File: config.mk
export PLATFORM = asap7
export DESIGN_NAME = hardwired_control_unit_flat
export DESIGN_NICKNAME = d
export VERILOG_FILES = /design/src/rtl/cu_pkg.sv /design/src/rtl/hardwired_control_unit_if.sv /design/src/rtl/cu_decoder.sv /design/src/rtl/hardwired_control_unit.sv /design/src/flat_wrapper.sv
export SDC_FILE = /design/constraint.sdc
export NUM_CORES = 1
export LEC_CHECK = 0
export BUFFER_PORTS_ARGS = -buffer_cell BUFx2_ASAP7_75t_R
export CAP_MARGIN = 20
export CORE_MARGIN = 1.2
export CORE_UTILIZATION = 31
export CORNER = BC
export DETAILED_ROUTE_END_ITERATION = 12
export PLACE_DENSITY = 0.8
export SYNTH_ARGS = -nofsm -noshare
export SYNTH_HDL_FRONTEND = slang
export SYNTH_SLANG_ARGS = --single-unit
File: constraint.sdc
# times in ps, capacitances in fF
create_clock -name Clock -period 205 [get_ports Clock]
set_input_delay 20.5 -clock Clock [delete_from_list [all_inputs] [get_ports Clock]]
set_output_delay 20.5 -clock Clock [all_outputs]
set_load 5 [all_outputs]
File: src/rtl/cu_pkg.sv
// Shared types and encodings for the hardwired control unit that sequences ALUSystem.
package cu_pkg;

    typedef enum logic [1:0] {
        FETCH_L = 2'b00,
        FETCH_H = 2'b01,
        EXEC    = 2'b10,
        HALT    = 2'b11
    } state_t;

    localparam logic [3:0] OP_LDI  = 4'h0;
    localparam logic [3:0] OP_ADD  = 4'h1;
    localparam logic [3:0] OP_INC  = 4'h2;
    localparam logic [3:0] OP_BNE  = 4'h3;
    localparam logic [3:0] OP_HALT = 4'hF;

    localparam logic [1:0] FS_DEC   = 2'b00;
    localparam logic [1:0] FS_INC   = 2'b01;
    localparam logic [1:0] FS_LOAD  = 2'b10;
    localparam logic [1:0] FS_CLEAR = 2'b11;

    localparam logic [1:0] MUX_ALU  = 2'b00;
    localparam logic [1:0] MUX_MEM  = 2'b01;
    localparam logic [1:0] MUX_IRLO = 2'b10;
    localparam logic [1:0] MUX_ARFA = 2'b11;

    localparam logic [3:0] ALU_PASS_A = 4'b0000;
    localparam logic [3:0] ALU_ADD    = 4'b0100;

    localparam logic [1:0] ARF_OUT_PC = 2'b10;
    localparam logic [3:0] ARF_SEL_PC = 4'b0001;

    typedef struct packed {
        logic [2:0] rf_o1sel;
        logic [2:0] rf_o2sel;
        logic [1:0] rf_funsel;
        logic [3:0] rf_rsel;
        logic [3:0] rf_tsel;
        logic [3:0] alu_funsel;
        logic [1:0] arf_outasel;
        logic [1:0] arf_outbsel;
        logic [1:0] arf_funsel;
        logic [3:0] arf_rsel;
        logic       ir_lh;
        logic       ir_enable;
        logic [1:0] ir_funsel;
        logic       mem_wr;
        logic       mem_cs;
        logic [1:0] muxasel;
        logic [1:0] muxbsel;
        logic       muxcsel;
    } ctrl_t;

    // No register writes, memory deselected (Mem_CS is active-low).
    localparam ctrl_t CTRL_IDLE = '{mem_cs: 1'b1, default: '0};

    function automatic logic [3:0] rsel_mask(input logic [1:0] field);
        return 4'b1000 >> field;
    endfunction

endpackage

File: src/rtl/hardwired_control_unit_if.sv
// Control word and status lines between the control unit (master) and ALUSystem (slave).
interface hardwired_control_unit_if;
    logic [15:0] IR_Out;
    logic [3:0]  ALU_FlagOut;
    logic [2:0]  RF_O1Sel;
    logic [2:0]  RF_O2Sel;
    logic [1:0]  RF_FunSel;
    logic [3:0]  RF_RSel;
    logic [3:0]  RF_TSel;
    logic [3:0]  ALU_FunSel;
    logic [1:0]  ARF_OutASel;
    logic [1:0]  ARF_OutBSel;
    logic [1:0]  ARF_FunSel;
    logic [3:0]  ARF_RSel;
    logic        IR_LH;
    logic        IR_Enable;
    logic [1:0]  IR_Funsel;
    logic        Mem_WR;
    logic        Mem_CS;
    logic [1:0]  MuxASel;
    logic [1:0]  MuxBSel;
    logic        MuxCSel;
    logic        Halted;
    logic [1:0]  SeqT;

    modport master (
        input  IR_Out, ALU_FlagOut,
        output RF_O1Sel, RF_O2Sel, RF_FunSel, RF_RSel, RF_TSel, ALU_FunSel,
               ARF_OutASel, ARF_OutBSel, ARF_FunSel, ARF_RSel,
               IR_LH, IR_Enable, IR_Funsel, Mem_WR, Mem_CS,
               MuxASel, MuxBSel, MuxCSel, Halted, SeqT
    );

    modport slave (
        output IR_Out, ALU_FlagOut,
        input  RF_O1Sel, RF_O2Sel, RF_FunSel, RF_RSel, RF_TSel, ALU_FunSel,
               ARF_OutASel, ARF_OutBSel, ARF_FunSel, ARF_RSel,
               IR_LH, IR_Enable, IR_Funsel, Mem_WR, Mem_CS,
               MuxASel, MuxBSel, MuxCSel, Halted, SeqT
    );
endinterface

File: src/rtl/cu_decoder.sv
// Combinational decode of (state, instruction, Z flag) into the ALUSystem control word.
module cu_decoder
    import cu_pkg::*;
(
    input  state_t      state,
    input  logic [15:0] ir,
    input  logic        z,
    output ctrl_t       ctrl
);
    logic [3:0] opcode;
    logic [1:0] rd;
    logic [1:0] rs;

    assign opcode = ir[15:12];
    assign rd     = ir[11:10];
    assign rs     = ir[9:8];

    always_comb begin
        // NOTE: every field gets the idle default first so no path can infer a latch.
        ctrl = CTRL_IDLE;
        unique case (state)
            FETCH_L, FETCH_H: begin
                ctrl.arf_outbsel = ARF_OUT_PC;
                ctrl.mem_cs      = 1'b0;
                ctrl.ir_enable   = 1'b1;
                ctrl.ir_lh       = (state == FETCH_H);
                ctrl.ir_funsel   = FS_LOAD;
                ctrl.arf_rsel    = ARF_SEL_PC;
                ctrl.arf_funsel  = FS_INC;
            end
            EXEC: begin
                case (opcode)
                    OP_LDI: begin
                        ctrl.muxasel   = MUX_IRLO;
                        ctrl.rf_funsel = FS_LOAD;
                        ctrl.rf_rsel   = rsel_mask(rd);
                    end
                    OP_ADD: begin
                        ctrl.rf_o1sel   = {1'b0, rd};
                        ctrl.rf_o2sel   = {1'b0, rs};
                        ctrl.alu_funsel = ALU_ADD;
                        ctrl.muxasel    = MUX_ALU;
                        ctrl.rf_funsel  = FS_LOAD;
                        ctrl.rf_rsel    = rsel_mask(rd);
                    end
                    OP_INC: begin
                        ctrl.rf_funsel = FS_INC;
                        ctrl.rf_rsel   = rsel_mask(rd);
                    end
                    OP_BNE: begin
                        if (!z) begin
                            ctrl.muxbsel    = MUX_IRLO;
                            ctrl.arf_funsel = FS_LOAD;
                            ctrl.arf_rsel   = ARF_SEL_PC;
                        end
                    end
                    default: ;
                endcase
            end
            default: ;
        endcase
    end
endmodule

File: src/rtl/hardwired_control_unit.sv
// Fetch/decode/execute sequencer: holds the state register and gates the control word with Reset.
module hardwired_control_unit
    import cu_pkg::*;
(
    input logic                       Clock,
    input logic                       Reset,
    hardwired_control_unit_if.master  bus
);
    state_t state;
    state_t next_state;
    ctrl_t  dec_ctrl;
    ctrl_t  ctrl;

    cu_decoder u_decoder (
        .state (state),
        .ir    (bus.IR_Out),
        .z     (bus.ALU_FlagOut[3]),
        .ctrl  (dec_ctrl)
    );

    // NOTE: sequential state uses non-blocking assignment so every reader sees the pre-edge value.
    always_ff @(posedge Clock) begin
        if (Reset) state <= FETCH_L;
        else       state <= next_state;
    end

    always_comb begin
        next_state = state;
        ctrl       = dec_ctrl;
        unique case (state)
            FETCH_L: next_state = FETCH_H;
            FETCH_H: next_state = EXEC;
            EXEC:    next_state = (bus.IR_Out[15:12] == OP_HALT) ? HALT : FETCH_L;
            HALT:    next_state = HALT;
            default: next_state = FETCH_L;
        endcase
        // Reset masks the word so an interrupted instruction never writes anything.
        if (Reset) ctrl = CTRL_IDLE;
    end

    assign bus.RF_O1Sel    = ctrl.rf_o1sel;
    assign bus.RF_O2Sel    = ctrl.rf_o2sel;
    assign bus.RF_FunSel   = ctrl.rf_funsel;
    assign bus.RF_RSel     = ctrl.rf_rsel;
    assign bus.RF_TSel     = ctrl.rf_tsel;
    assign bus.ALU_FunSel  = ctrl.alu_funsel;
    assign bus.ARF_OutASel = ctrl.arf_outasel;
    assign bus.ARF_OutBSel = ctrl.arf_outbsel;
    assign bus.ARF_FunSel  = ctrl.arf_funsel;
    assign bus.ARF_RSel    = ctrl.arf_rsel;
    assign bus.IR_LH       = ctrl.ir_lh;
    assign bus.IR_Enable   = ctrl.ir_enable;
    assign bus.IR_Funsel   = ctrl.ir_funsel;
    assign bus.Mem_WR      = ctrl.mem_wr;
    assign bus.Mem_CS      = ctrl.mem_cs;
    assign bus.MuxASel     = ctrl.muxasel;
    assign bus.MuxBSel     = ctrl.muxbsel;
    assign bus.MuxCSel     = ctrl.muxcsel;
    assign bus.Halted      = !Reset && (state == HALT);
    assign bus.SeqT        = Reset ? 2'b00 : state;
endmodule
File: src/flat_wrapper.sv
// flat-port wrapper written by rule: the top's interface ports become plain ports
module hardwired_control_unit_flat import cu_pkg::*;
  (Clock, Reset, bus_IR_Out, bus_ALU_FlagOut, bus_RF_O1Sel, bus_RF_O2Sel, bus_RF_FunSel, bus_RF_RSel, bus_RF_TSel, bus_ALU_FunSel, bus_ARF_OutASel, bus_ARF_OutBSel, bus_ARF_FunSel, bus_ARF_RSel, bus_IR_LH, bus_IR_Enable, bus_IR_Funsel, bus_Mem_WR, bus_Mem_CS, bus_MuxASel, bus_MuxBSel, bus_MuxCSel, bus_Halted, bus_SeqT);
  hardwired_control_unit_if bus_i ();
  input logic Clock;
  input logic Reset;
  input wire logic [$bits(bus_i.IR_Out)-1:0] bus_IR_Out;
  input wire logic [$bits(bus_i.ALU_FlagOut)-1:0] bus_ALU_FlagOut;
  output wire logic [$bits(bus_i.RF_O1Sel)-1:0] bus_RF_O1Sel;
  output wire logic [$bits(bus_i.RF_O2Sel)-1:0] bus_RF_O2Sel;
  output wire logic [$bits(bus_i.RF_FunSel)-1:0] bus_RF_FunSel;
  output wire logic [$bits(bus_i.RF_RSel)-1:0] bus_RF_RSel;
  output wire logic [$bits(bus_i.RF_TSel)-1:0] bus_RF_TSel;
  output wire logic [$bits(bus_i.ALU_FunSel)-1:0] bus_ALU_FunSel;
  output wire logic [$bits(bus_i.ARF_OutASel)-1:0] bus_ARF_OutASel;
  output wire logic [$bits(bus_i.ARF_OutBSel)-1:0] bus_ARF_OutBSel;
  output wire logic [$bits(bus_i.ARF_FunSel)-1:0] bus_ARF_FunSel;
  output wire logic [$bits(bus_i.ARF_RSel)-1:0] bus_ARF_RSel;
  output wire logic [$bits(bus_i.IR_LH)-1:0] bus_IR_LH;
  output wire logic [$bits(bus_i.IR_Enable)-1:0] bus_IR_Enable;
  output wire logic [$bits(bus_i.IR_Funsel)-1:0] bus_IR_Funsel;
  output wire logic [$bits(bus_i.Mem_WR)-1:0] bus_Mem_WR;
  output wire logic [$bits(bus_i.Mem_CS)-1:0] bus_Mem_CS;
  output wire logic [$bits(bus_i.MuxASel)-1:0] bus_MuxASel;
  output wire logic [$bits(bus_i.MuxBSel)-1:0] bus_MuxBSel;
  output wire logic [$bits(bus_i.MuxCSel)-1:0] bus_MuxCSel;
  output wire logic [$bits(bus_i.Halted)-1:0] bus_Halted;
  output wire logic [$bits(bus_i.SeqT)-1:0] bus_SeqT;
  assign bus_i.IR_Out = bus_IR_Out;
  assign bus_i.ALU_FlagOut = bus_ALU_FlagOut;
  assign bus_RF_O1Sel = bus_i.RF_O1Sel;
  assign bus_RF_O2Sel = bus_i.RF_O2Sel;
  assign bus_RF_FunSel = bus_i.RF_FunSel;
  assign bus_RF_RSel = bus_i.RF_RSel;
  assign bus_RF_TSel = bus_i.RF_TSel;
  assign bus_ALU_FunSel = bus_i.ALU_FunSel;
  assign bus_ARF_OutASel = bus_i.ARF_OutASel;
  assign bus_ARF_OutBSel = bus_i.ARF_OutBSel;
  assign bus_ARF_FunSel = bus_i.ARF_FunSel;
  assign bus_ARF_RSel = bus_i.ARF_RSel;
  assign bus_IR_LH = bus_i.IR_LH;
  assign bus_IR_Enable = bus_i.IR_Enable;
  assign bus_IR_Funsel = bus_i.IR_Funsel;
  assign bus_Mem_WR = bus_i.Mem_WR;
  assign bus_Mem_CS = bus_i.Mem_CS;
  assign bus_MuxASel = bus_i.MuxASel;
  assign bus_MuxBSel = bus_i.MuxBSel;
  assign bus_MuxCSel = bus_i.MuxCSel;
  assign bus_Halted = bus_i.Halted;
  assign bus_SeqT = bus_i.SeqT;
  hardwired_control_unit u_core (.Clock(Clock), .Reset(Reset), .bus(bus_i));
endmodule
==> results.json, run 1 <==
{
  "top_regs": "u_core.state: 2 flops",
  "required_ps": 185,
  "run_status": "finished clean",
  "cts_buffers": 3,
  "drt_iter0_drc": 4,
  "dp_hpwl_um": 148,
  "m2_length_um": 46,
  "root_buffer": "BUFx2",
  "arrival_ps": 170,
  "fmaxAchievable_mhz": 5260,
  "maxSlewViolCount": 0,
  "ys_types": 16,
  "initial_core_util_pct": 33.1,
  "avgRoutedWirePerCell_um": 1.26,
  "finalHoldViolCount": 0,
  "cts_tree": "built",
  "grt-ovfl-total": 0,
  "rsz0062_at_grt": "false",
  "synth.cell_area_sq_um": 5.64,
  "cp_num_buf_inv": 1,
  "h-tree-depth": 1,
  "cp_cell_sequence": "NOR2x2, AND4x2, AND4x2, BUFx2",
  "clk_latency_ps": 24,
  "crit_path_end_kind": "output port",
  "cp_max_fo": 14,
  "hold_buffers": 0,
  "die-height_um": 6.67,
  "drcViolationCount": 0,
  "cp_slowest_stage_delay_ps": 42,
  "peakVddDrop_uv": 2200,
  "crit_path_frequent_cell": "AND4x2",
  "wl_m4_um": 43,
  "crit_type": "reg -> out",
  "synth_cells": 67,
  "period_share_pct": 92.8,
  "portBuffers": 34,
  "start_kind": "flop",
  "avgSynthCellArea_sq_um": 0.0842,
  "area_growth_pct": 46.0,
  "cts.clk_slew.worst_paths_ps": 5,
  "drive_gt1_share_pct": 48.5,
  "max-clock-path-buffers": 2,
  "fp-row-count": 15,
  "dp_slack_ps": 40.9,
  "gp_congestion": 0.482,
  "cts_setup_buffers": 0,
  "cts.sinks": 2,
  "worst_slew_pin_slew_ps": 39.1,
  "avgViaCountPerCell": 4.56,
  "wl_m3_um": 53,
  "die_x_um": 6.67,
  "nNetsFinal": 123,
  "utilization_pct": 48.3,
  "grt_pass1_wl_um": 235,
  "fin_area_sq_um": 8.24,
  "dieArea_sq_um": 44.4,
  "post_dp_cell_area_sq_um": 8.02,
  "cp_top_family": "simple AND/OR/NAND/NOR gates",
  "layout_setup_ws_ps": 14.7,
  "antenna_cells": 0,
  "yosysWarningCount": 1,
  "core_sq_um": 17.1,
  "drt_pass1_iterations": 2,
  "drt-total-wl_um": 162,
  "ys_seq_elements": 2,
  "grt_pass1_vias": 583,
  "largest_register": "u_core.state",
  "leakagePower_nw": 4.37,
  "hp-class": "in -> reg",
  "yosysSeqAreaShare_pct": 10.3,
  "via_count": 588,
  "cp_slowest_cell": "DFFHQNx1",
  "grt_max_degree": 15,
  "largest_reg_flops": 2,
  "powerDensity_nw_per_um2": 11500,
  "drv_cap": 0,
  "maxSlewHeadroom_pct": 87.8,
  "setup_violations": 0,
  "grtUsageTotal_pct": 4.48,
  "clock_skew_ps": 0.484,
  "finalWorstPathRequiredPeriod_ps": 190,
  "route.antenna.remaining_nets": 0,
  "fin_setup_tns_ps": 0,
  "num_io_pins": 66,
  "cts_resized": 0
}
tightest hold or removal path, delay by kind of cell:
family	cells	cell delay, ps
compound gates	1	13
buf+inv	1	14
simple gates	1	9
cell usage in the layout, fill, tap and decap left out:
| cell type | n |
|---|---|
| OA211x2 | 1 |
| AO32x1 | 1 |
| BUFx2 | 37 |
| AND3x1 | 8 |
| AND4x1 | 1 |
| NOR2x1 | 1 |
| AND2x2 | 3 |
| DFFHQNx1 | 2 |
| TIELOx1 | 20 |
| BUFx3 | 1 |
| AND4x2 | 5 |
| AO21x1 | 1 |
| OR3x1 | 2 |
| NAND2x1 | 2 |
| NOR2x2 | 1 |
| INVx1 | 13 |
through the flow:
step	power (mW)	hold slack (ps)	std cells
3_5_place_dp	0.0682	47.8	126
4_1_cts	0.0952	22.5	129
3_3_place_gp	0.0677	47.4	126
2_1_floorplan	0.0642	34.5	86
5_1_grt	0.100	22.7	129
6_report	0.0950	22.7	129
worst paths after layout:
kind / start / to / slack [ps] / depth (start not counted)
setup / recovery: u_core.state[1] / bus_RF_RSel[1] / 15 / 4
hold / removal: Reset / u_core.state[1] / 23 / 3
setup reg to reg: u_core.state[1] / u_core.state[0] / 89 / 3
hold reg to reg: u_core.state[1] / u_core.state[1] / 57 / 2
power breakdown:
part | total, mW | internal, mW | leakage (nW) | switching, mW
sequential | 0.0186 | 0.0167 | 0.319 | 0.00189
clock | 0.0268 | 0.0191 | 0.130 | 0.00776
combinational | 0.0495 | 0.0135 | 3.93 | 0.0361
total | 0.0950 | 0.0493 | 4.37 | 0.0457
cell usage after synthesis:
library cell | count | area [sq um]
OA211x2 | 1 | 0.117
AND2x2 | 3 | 0.262
NOR2x2 | 1 | 0.146
NAND2x1 | 2 | 0.175
AND4x1 | 1 | 0.102
AND3x1 | 8 | 0.700
BUFx6f | 1 | 0.146
INVx1 | 13 | 0.569
BUFx2 | 24 | 1.75
AND4x2 | 5 | 0.583
AO21x1 | 1 | 0.0875
OR3x1 | 2 | 0.175
DFFHQNx1 | 2 | 0.583
NOR2x1 | 1 | 0.0875
TIELOx1 | 1 | 0.0437
AO32x1 | 1 | 0.117
cells by family after synthesis:
kind of cell	synth area share, %
AOI/OAI and AO/OA	5.68
DFF	10.3
and+or+nand+nor	39.5
other	0.775
buffers and inverters	43.7
cell type report:
| type | instances | area, sq um |
|---|---|---|
| fill | 99 | 8.82 |
| timing repair buffer | 35 | 2.57 |
| multi-input combinational | 26 | 2.55 |
| tap | 30 | 0.875 |
| tie | 20 | 0.875 |
| sequential | 2 | 0.583 |
| inverter | 13 | 0.569 |
| clock buffer | 3 | 0.219 |
layer usage:
layer / global-route usage, % / part of all wire (%)
M7: 0 / 0
M3: 6.56 / 33
M6: 0 / 0
M4: 6.01 / 27
M2: 6.51 / 28
M5: 3.89 / 12
Note: power is estimated with default switching activity, not from simulation.
==> inputs of run 2 (changes only) <==
--- a/config.mk
+++ b/config.mk
@@ -12,6 +12,7 @@
 export CORNER = BC
 export DETAILED_ROUTE_END_ITERATION = 12
 export PLACE_DENSITY = 0.8
+export RECOVER_POWER = 100
 export SYNTH_ARGS = -nofsm -noshare
 export SYNTH_HDL_FRONTEND = slang
 export SYNTH_SLANG_ARGS = --single-unit
==> run 2 against run 1 <==
Against the previous run:
- combinational power is essentially flat
- critical endpoint unchanged
- count of clock-buffer cells in the layout is the same
- sequential power is essentially flat
- critical path depth is the same
- routed wire length is the same
- via count is the same
- final area shrank 0.18%
- flip-flop and latch count is the same
- non-clock buffer count is the same
- hold slack is essentially flat
- worst setup slack gained 0.48 ps
==> results.json, run 2 (synthesized netlist as in run 1, its figures left out) <==
{
  "run_status": "finished clean",
  "setup_violations": 0,
  "leakagePower_nw": 4.34,
  "die-height_um": 6.67,
  "clkPwrFrac_pct": 28.3,
  "utilization_pct": 48.2,
  "multi_input_area_sq_um": 2.55,
  "drt_pass1_iterations": 2,
  "period_share_pct": 92.6,
  "dp_hpwl_um": 148,
  "via_count": 588,
  "endpoint": "bus_RF_RSel[1]",
  "gp_congestion": 0.482,
  "largest_reg_flops": 2,
  "grt_max_degree": 15,
  "h-tree-depth": 1,
  "die_x_um": 6.67,
  "power.internal_mw": 0.0490,
  "cp_max_fo": 14,
  "avgViaCountPerCell": 4.56,
  "cts_resized": 0,
  "r2r_cells": 3,
  "hp-class": "in -> reg",
  "drt_iter0_drc": 4,
  "worst_slew_pin_slew_ps": 39.1,
  "crit_path_end_kind": "output port",
  "wl_m3_um": 53,
  "reg2reg_slack_ps": 86,
  "final.fill_count": 99,
  "r2r-start": "u_core.state[1]",
  "grt_pass1_wl_um": 235,
  "area_growth_pct": 45.7,
  "peakVddDrop_uv": 2200,
  "p_comb_share_pct": 52.1,
  "fmaxAchievable_mhz": 5270,
  "required_ps": 185,
  "num_io_pins": 66,
  "cts_setup_buffers": 0,
  "initial_core_util_pct": 33.1,
  "r2r_end": "u_core.state[0]",
  "drt-total-wl_um": 162,
  "rsz0062_at_grt": "false",
  "finalHoldViolCount": 0,
  "drv_cap": 0,
  "cts.sinks": 2,
  "grt-ovfl-total": 0,
  "maxSlewViolCount": 0,
  "core_sq_um": 17.1,
  "clock_skew_ps": 0.484,
  "fp-row-count": 15,
  "dieArea_sq_um": 44.4,
  "largest_register": "u_core.state",
  "crit_type": "reg -> out",
  "cts.clk_slew.worst_paths_ps": 5,
  "crit_start": "u_core.state[1]",
  "drive_gt1_share_pct": 48.5,
  "drcViolationCount": 0,
  "avgRoutedWirePerCell_um": 1.26,
  "final_cell_mix": "BUFx2, TIELOx1, INVx1",
  "hold_slack_ps": 22.7,
  "m2_length_um": 47,
  "register_area_sq_um": 0.583,
  "portBuffers": 34,
  "power_frac_seq_pct": 19.6,
  "fin_setup_tns_ps": 0,
  "root_buffer": "BUFx2",
  "antenna_cells": 0,
  "finalWorstPathRequiredPeriod_ps": 190,
  "maxSlewHeadroom_pct": 87.8,
  "grtUsageTotal_pct": 4.48,
  "switching_share_pct": 48.2,
  "max-clock-path-buffers": 2,
  "wl_m4_um": 43,
  "arrival_ps": 169,
  "hold_buffers": 0,
  "nNetsFinal": 123,
  "grt_pass1_vias": 583,
  "start_kind": "flop",
  "route.antenna.remaining_nets": 0,
  "top_regs": "u_core.state: 2 flops",
  "power.switching_mw": 0.0457,
  "cts_buffers": 3,
  "clk_latency_ps": 24,
  "cts_tree": "built",
  "powerDensity_nw_per_um2": 11500,
  "layout_commonest_cell": "BUFx2"
}
-- run 2: changes by cell type in the layout (fill, tap and decap cells not counted) --
| cell | previous run | this run |
|---|---|---|
| BUFx2 | 37 | 38 |
| BUFx3 | 1 | 0 |
-- run 2: metal layers --
layer	vias to the layer above	track usage (%)	part of all wire [%]
M1	234	-	-
M2	261	6.51	29
M3	70	6.56	33
M4	23	6.01	27
M5	0	3.89	12
M6	0	0	0
M7	-	0	0
-- run 2: critical path, cell delays in order (launching register included) --
cell,delay [ps]
DFFHQNx1,41
NOR2x2,12
AND4x2,41
AND4x2,29
BUFx2,20
-- run 2: power groups by stage --
stage | Combinational [mW] | Sequential [mW] | Clock, mW
final | 0.0493 | 0.0186 | 0.0268
after global routing | 0.0516 | 0.0187 | 0.0295
after CTS | 0.0494 | 0.0186 | 0.0273
after detailed placement | 0.0493 | 0.0188 | 0
after global placement | 0.0489 | 0.0187 | 0
after floorplan | 0.0449 | 0.0193 | 0
-- run 2: worst min path at each step --
stage                              start         endpoint  slack, ps  cells after the start
final                              Reset  u_core.state[1]         23                      3
after global routing               Reset  u_core.state[1]         23                      3
after CTS                          Reset  u_core.state[1]         23                      3
after detailed placement           Reset  u_core.state[1]         48                      3
after global placement             Reset  u_core.state[1]         47                      3
after floorplan           bus_IR_Out[13]  u_core.state[1]         34                      2
-- run 2: stage by stage --
| stage | total power [mW] | worst slack (ps) | instance area (sq um) | cells |
|---|---|---|---|---|
| after floorplan | 0.0642 | 6.50 | 6.47 | 86 |
| after global placement | 0.0677 | 42.2 | 8.02 | 126 |
| after detailed placement | 0.0682 | 40.9 | 8.02 | 126 |
| after CTS | 0.0952 | 15.0 | 8.24 | 129 |
| after global routing | 0.0998 | 9.83 | 8.22 | 129 |
| final | 0.0947 | 15.2 | 8.22 | 129 |
-- run 2: final cells by class --
type,instances,share of cell area [%]
Sequential cell,2,7.09
Tie cell,20,10.6
Inverter,13,6.91
Clock buffer,3,2.66
Tap cell,30,10.6
Multi-Input combinational cell,26,31.0
Timing Repair Buffer,35,31.0
==> inputs of run 3 (changes only) <==
--- a/config.mk
+++ b/config.mk
@@ -5,13 +5,16 @@
 export SDC_FILE = /design/constraint.sdc
 export NUM_CORES = 1
 export LEC_CHECK = 0
+export ABC_AREA = 1
 export BUFFER_PORTS_ARGS = -buffer_cell BUFx2_ASAP7_75t_R
 export CAP_MARGIN = 20
+export CELL_PAD_IN_SITES_DETAIL_PLACEMENT = 1
+export CELL_PAD_IN_SITES_GLOBAL_PLACEMENT = 2
 export CORE_MARGIN = 1.2
-export CORE_UTILIZATION = 31
+export CORE_UTILIZATION = 17
 export CORNER = BC
 export DETAILED_ROUTE_END_ITERATION = 12
-export PLACE_DENSITY = 0.8
+export PLACE_DENSITY_LB_ADDON = 0.1
 export RECOVER_POWER = 100
 export SYNTH_ARGS = -nofsm -noshare
 export SYNTH_HDL_FRONTEND = slang
==> run 3 against run 2 <==
Against the previous run:
- global-route usage down 1.6 points
- synthesized area up 41%
- core utilization down 23 points
- final cell count up 24%
- maximum frequency down 1.4%
- sequential power up 22%
- power up 25%
- critical path depth up 2
- critical path type unchanged
==> results.json, run 3 <==
{
  "crit_path_end_kind": "output port",
  "clock_skew_ps": 0.732,
  "grtUsageTotal_pct": 2.85,
  "die_x_um": 9.24,
  "dp_cells": 157,
  "hp-class": "in -> reg",
  "maxSlewHeadroom_pct": 80.8,
  "cp_cell_sequence": "INVx4, NAND2x2, NOR2x2, INVx1, NOR2x2, BUFx2",
  "cp_max_fo": 5,
  "hold_end": "u_core.state[0]",
  "fp-row-count": 24,
  "layout_setup_ws_ps": 12.6,
  "drt_pass1_iterations": 1,
  "drive_gt1_share_pct": 48.2,
  "fin_setup_tns_ps": 0,
  "r2r_end": "u_core.state[0]",
  "crit_path_frequent_cell": "NOR2x2",
  "dieArea_sq_um": 85.4,
  "synth_top_area_share_pct": 22.0,
  "drt_iter0_drc": 0,
  "yosysSeqAreaShare_pct": 7.33,
  "worstHoldStart": "Reset",
  "powerDensity_nw_per_um2": 10900,
  "via_count": 638,
  "synth_cells": 81,
  "hold_buffers": 0,
  "avgViaCountPerCell": 3.99,
  "r2r-start": "u_core.state[1]",
  "antenna_cells": 0,
  "clk_latency_ps": 24,
  "grt_max_degree": 8,
  "avgSynthCellArea_sq_um": 0.0983,
  "area_growth_pct": 36.1,
  "synth_common_cells": "BUFx2, NOR2x1, INVx1",
  "cts.sinks": 2,
  "dp_hpwl_um": 186,
  "synthArstFlopShare_pct": 0,
  "reg2reg_slack_ps": 78,
  "leakagePower_nw": 5.44,
  "cp_slowest_cell": "DFFHQNx1",
  "grt-ovfl-total": 0,
  "hold_slack_ps": 15.1,
  "peakVddDrop_uv": 1560,
  "synth.cell_area_sq_um": 7.96,
  "drcViolationCount": 0,
  "finalWorstPathRequiredPeriod_ps": 192,
  "max-clock-path-buffers": 2,
  "cts_buffers": 3,
  "run_status": "finished clean",
  "required_ps": 185,
  "route.antenna.remaining_nets": 0,
  "drt-total-wl_um": 198,
  "synthTopCellsByArea": "BUFx2, NAND2x2, NOR2x1",
  "ys.flop_type": "DFFHQNx1",
  "period_share_pct": 93.8,
  "synth.most_common_cell": "BUFx2",
  "h-tree-depth": 1,
  "synth_top_area_cell": "BUFx2",
  "wl_m4_um": 26,
  "nNetsFinal": 136,
  "gp_congestion": 0.483,
  "min_path_cells": 2,
  "num_io_pins": 66,
  "layout_commonest_cell": "BUFx2",
  "top_regs": "u_core.state: 2 flops",
  "dp_slack_ps": 40.7,
  "final_cells": 160,
  "final_cell_mix": "BUFx2, TIELOx1, INVx1",
  "ys_seq_elements": 2,
  "drv_cap": 0,
  "fmaxAchievable_mhz": 5200,
  "start_kind": "flop",
  "yosysWarningCount": 1,
  "core_sq_um": 43.7,
  "cts_resized": 0,
  "ys_types": 22,
  "cp_slowest_stage_delay_ps": 60,
  "p_total_mw": 0.118,
  "grt_pass1_wl_um": 310,
  "arrival_ps": 172,
  "maxSlewViolCount": 0,
  "cts_setup_buffers": 0,
  "finalHoldViolCount": 0,
  "r2r_cells": 5,
  "rsz0062_at_grt": "false",
  "setup_violations": 0,
  "grt_pass1_vias": 677,
  "avgRoutedWirePerCell_um": 1.24,
  "root_buffer": "BUFx2",
  "die-height_um": 9.24,
  "cts.clk_slew.worst_paths_ps": 5,
  "largest_reg_flops": 2,
  "largest_register": "u_core.state",
  "worst_slew_pin_slew_ps": 61.5,
  "cts_tree": "built",
  "initial_core_util_pct": 18.2,
  "m2_length_um": 69,
  "wl_m3_um": 78,
  "portBuffers": 34,
  "crit_type": "reg -> out"
}
==> run 3: cell count changes after synthesis, moves of 2 or more <==
cell	delta
INVx2	+4
OAI21x1	+2
INVx1	-4
NAND2x2	+6
NOR2x1	+9
NOR2x2	+2
NOR3x1	+3
AND4x2	-5
AND3x1	-5
OR3x1	-2
==> run 3: worst max-delay path by stage <==
| stage | from | endpoint | slack [ps] |
|---|---|---|---|
| floorplan | u_core.state[1] | bus_MuxBSel[1] | 40 |
| finish | u_core.state[1] | bus_MuxBSel[1] | 13 |
| global placement | u_core.state[1] | bus_MuxBSel[1] | 41 |
| detailed placement | u_core.state[1] | bus_MuxBSel[1] | 41 |
| global route | u_core.state[1] | bus_MuxBSel[1] | 4 |
| CTS | u_core.state[1] | bus_MuxBSel[1] | 15 |
==> run 3: critical path, delay by kind of cell (launching register included) <==
family	cells	cell delay, ps
flops	1	60
simple gates	3	38
buf+inv	3	48
==> run 3: logic make-up after synthesis <==
kind of cell    Yosys count  share of synthesized area [%]
xor+xnor                  1                           2.01
buf+inv                  40                           33.7
flops                     2                           7.33
simple gates             34                           52.0
other cells               1                          0.549
compound gates            3                           4.40
==> run 3: per-stage QoR <==
step	cell area (sq um)	util, %
2_1_floorplan	8.79	-
3_3_place_gp	10.8	24.6
3_5_place_dp	10.8	24.6
4_1_cts	11.0	25.1
5_1_grt	10.8	24.8
6_report	10.8	24.8
==> run 3: where the power goes <==
part	internal (mW)	switching (mW)
Combinational	0.0189	0.0496
Sequential	0.0179	0.00471
Clock	0.0191	0.00792
Total	0.0559	0.0622
==> run 3: layout make-up <==
| type | count | area, sq um |
|---|---|---|
| timing repair buffer | 34 | 2.48 |
| multi-input combinational | 38 | 4.53 |
| inverter | 15 | 0.744 |
| fill | 276 | 32.9 |
| tie | 20 | 0.875 |
| sequential | 2 | 0.583 |
| tap | 48 | 1.40 |
| clock buffer | 3 | 0.219 |
==> run 3: metal layers <==
layer  share of wire, %  up-vias  GRT usage, %
M1                    -      255             -
M2                   35      294          5.24
M3                   39       59          4.91
M4                   13       30          2.20
M5                   12        0          1.80
M6                    0        0             0
M7                    0        -             0
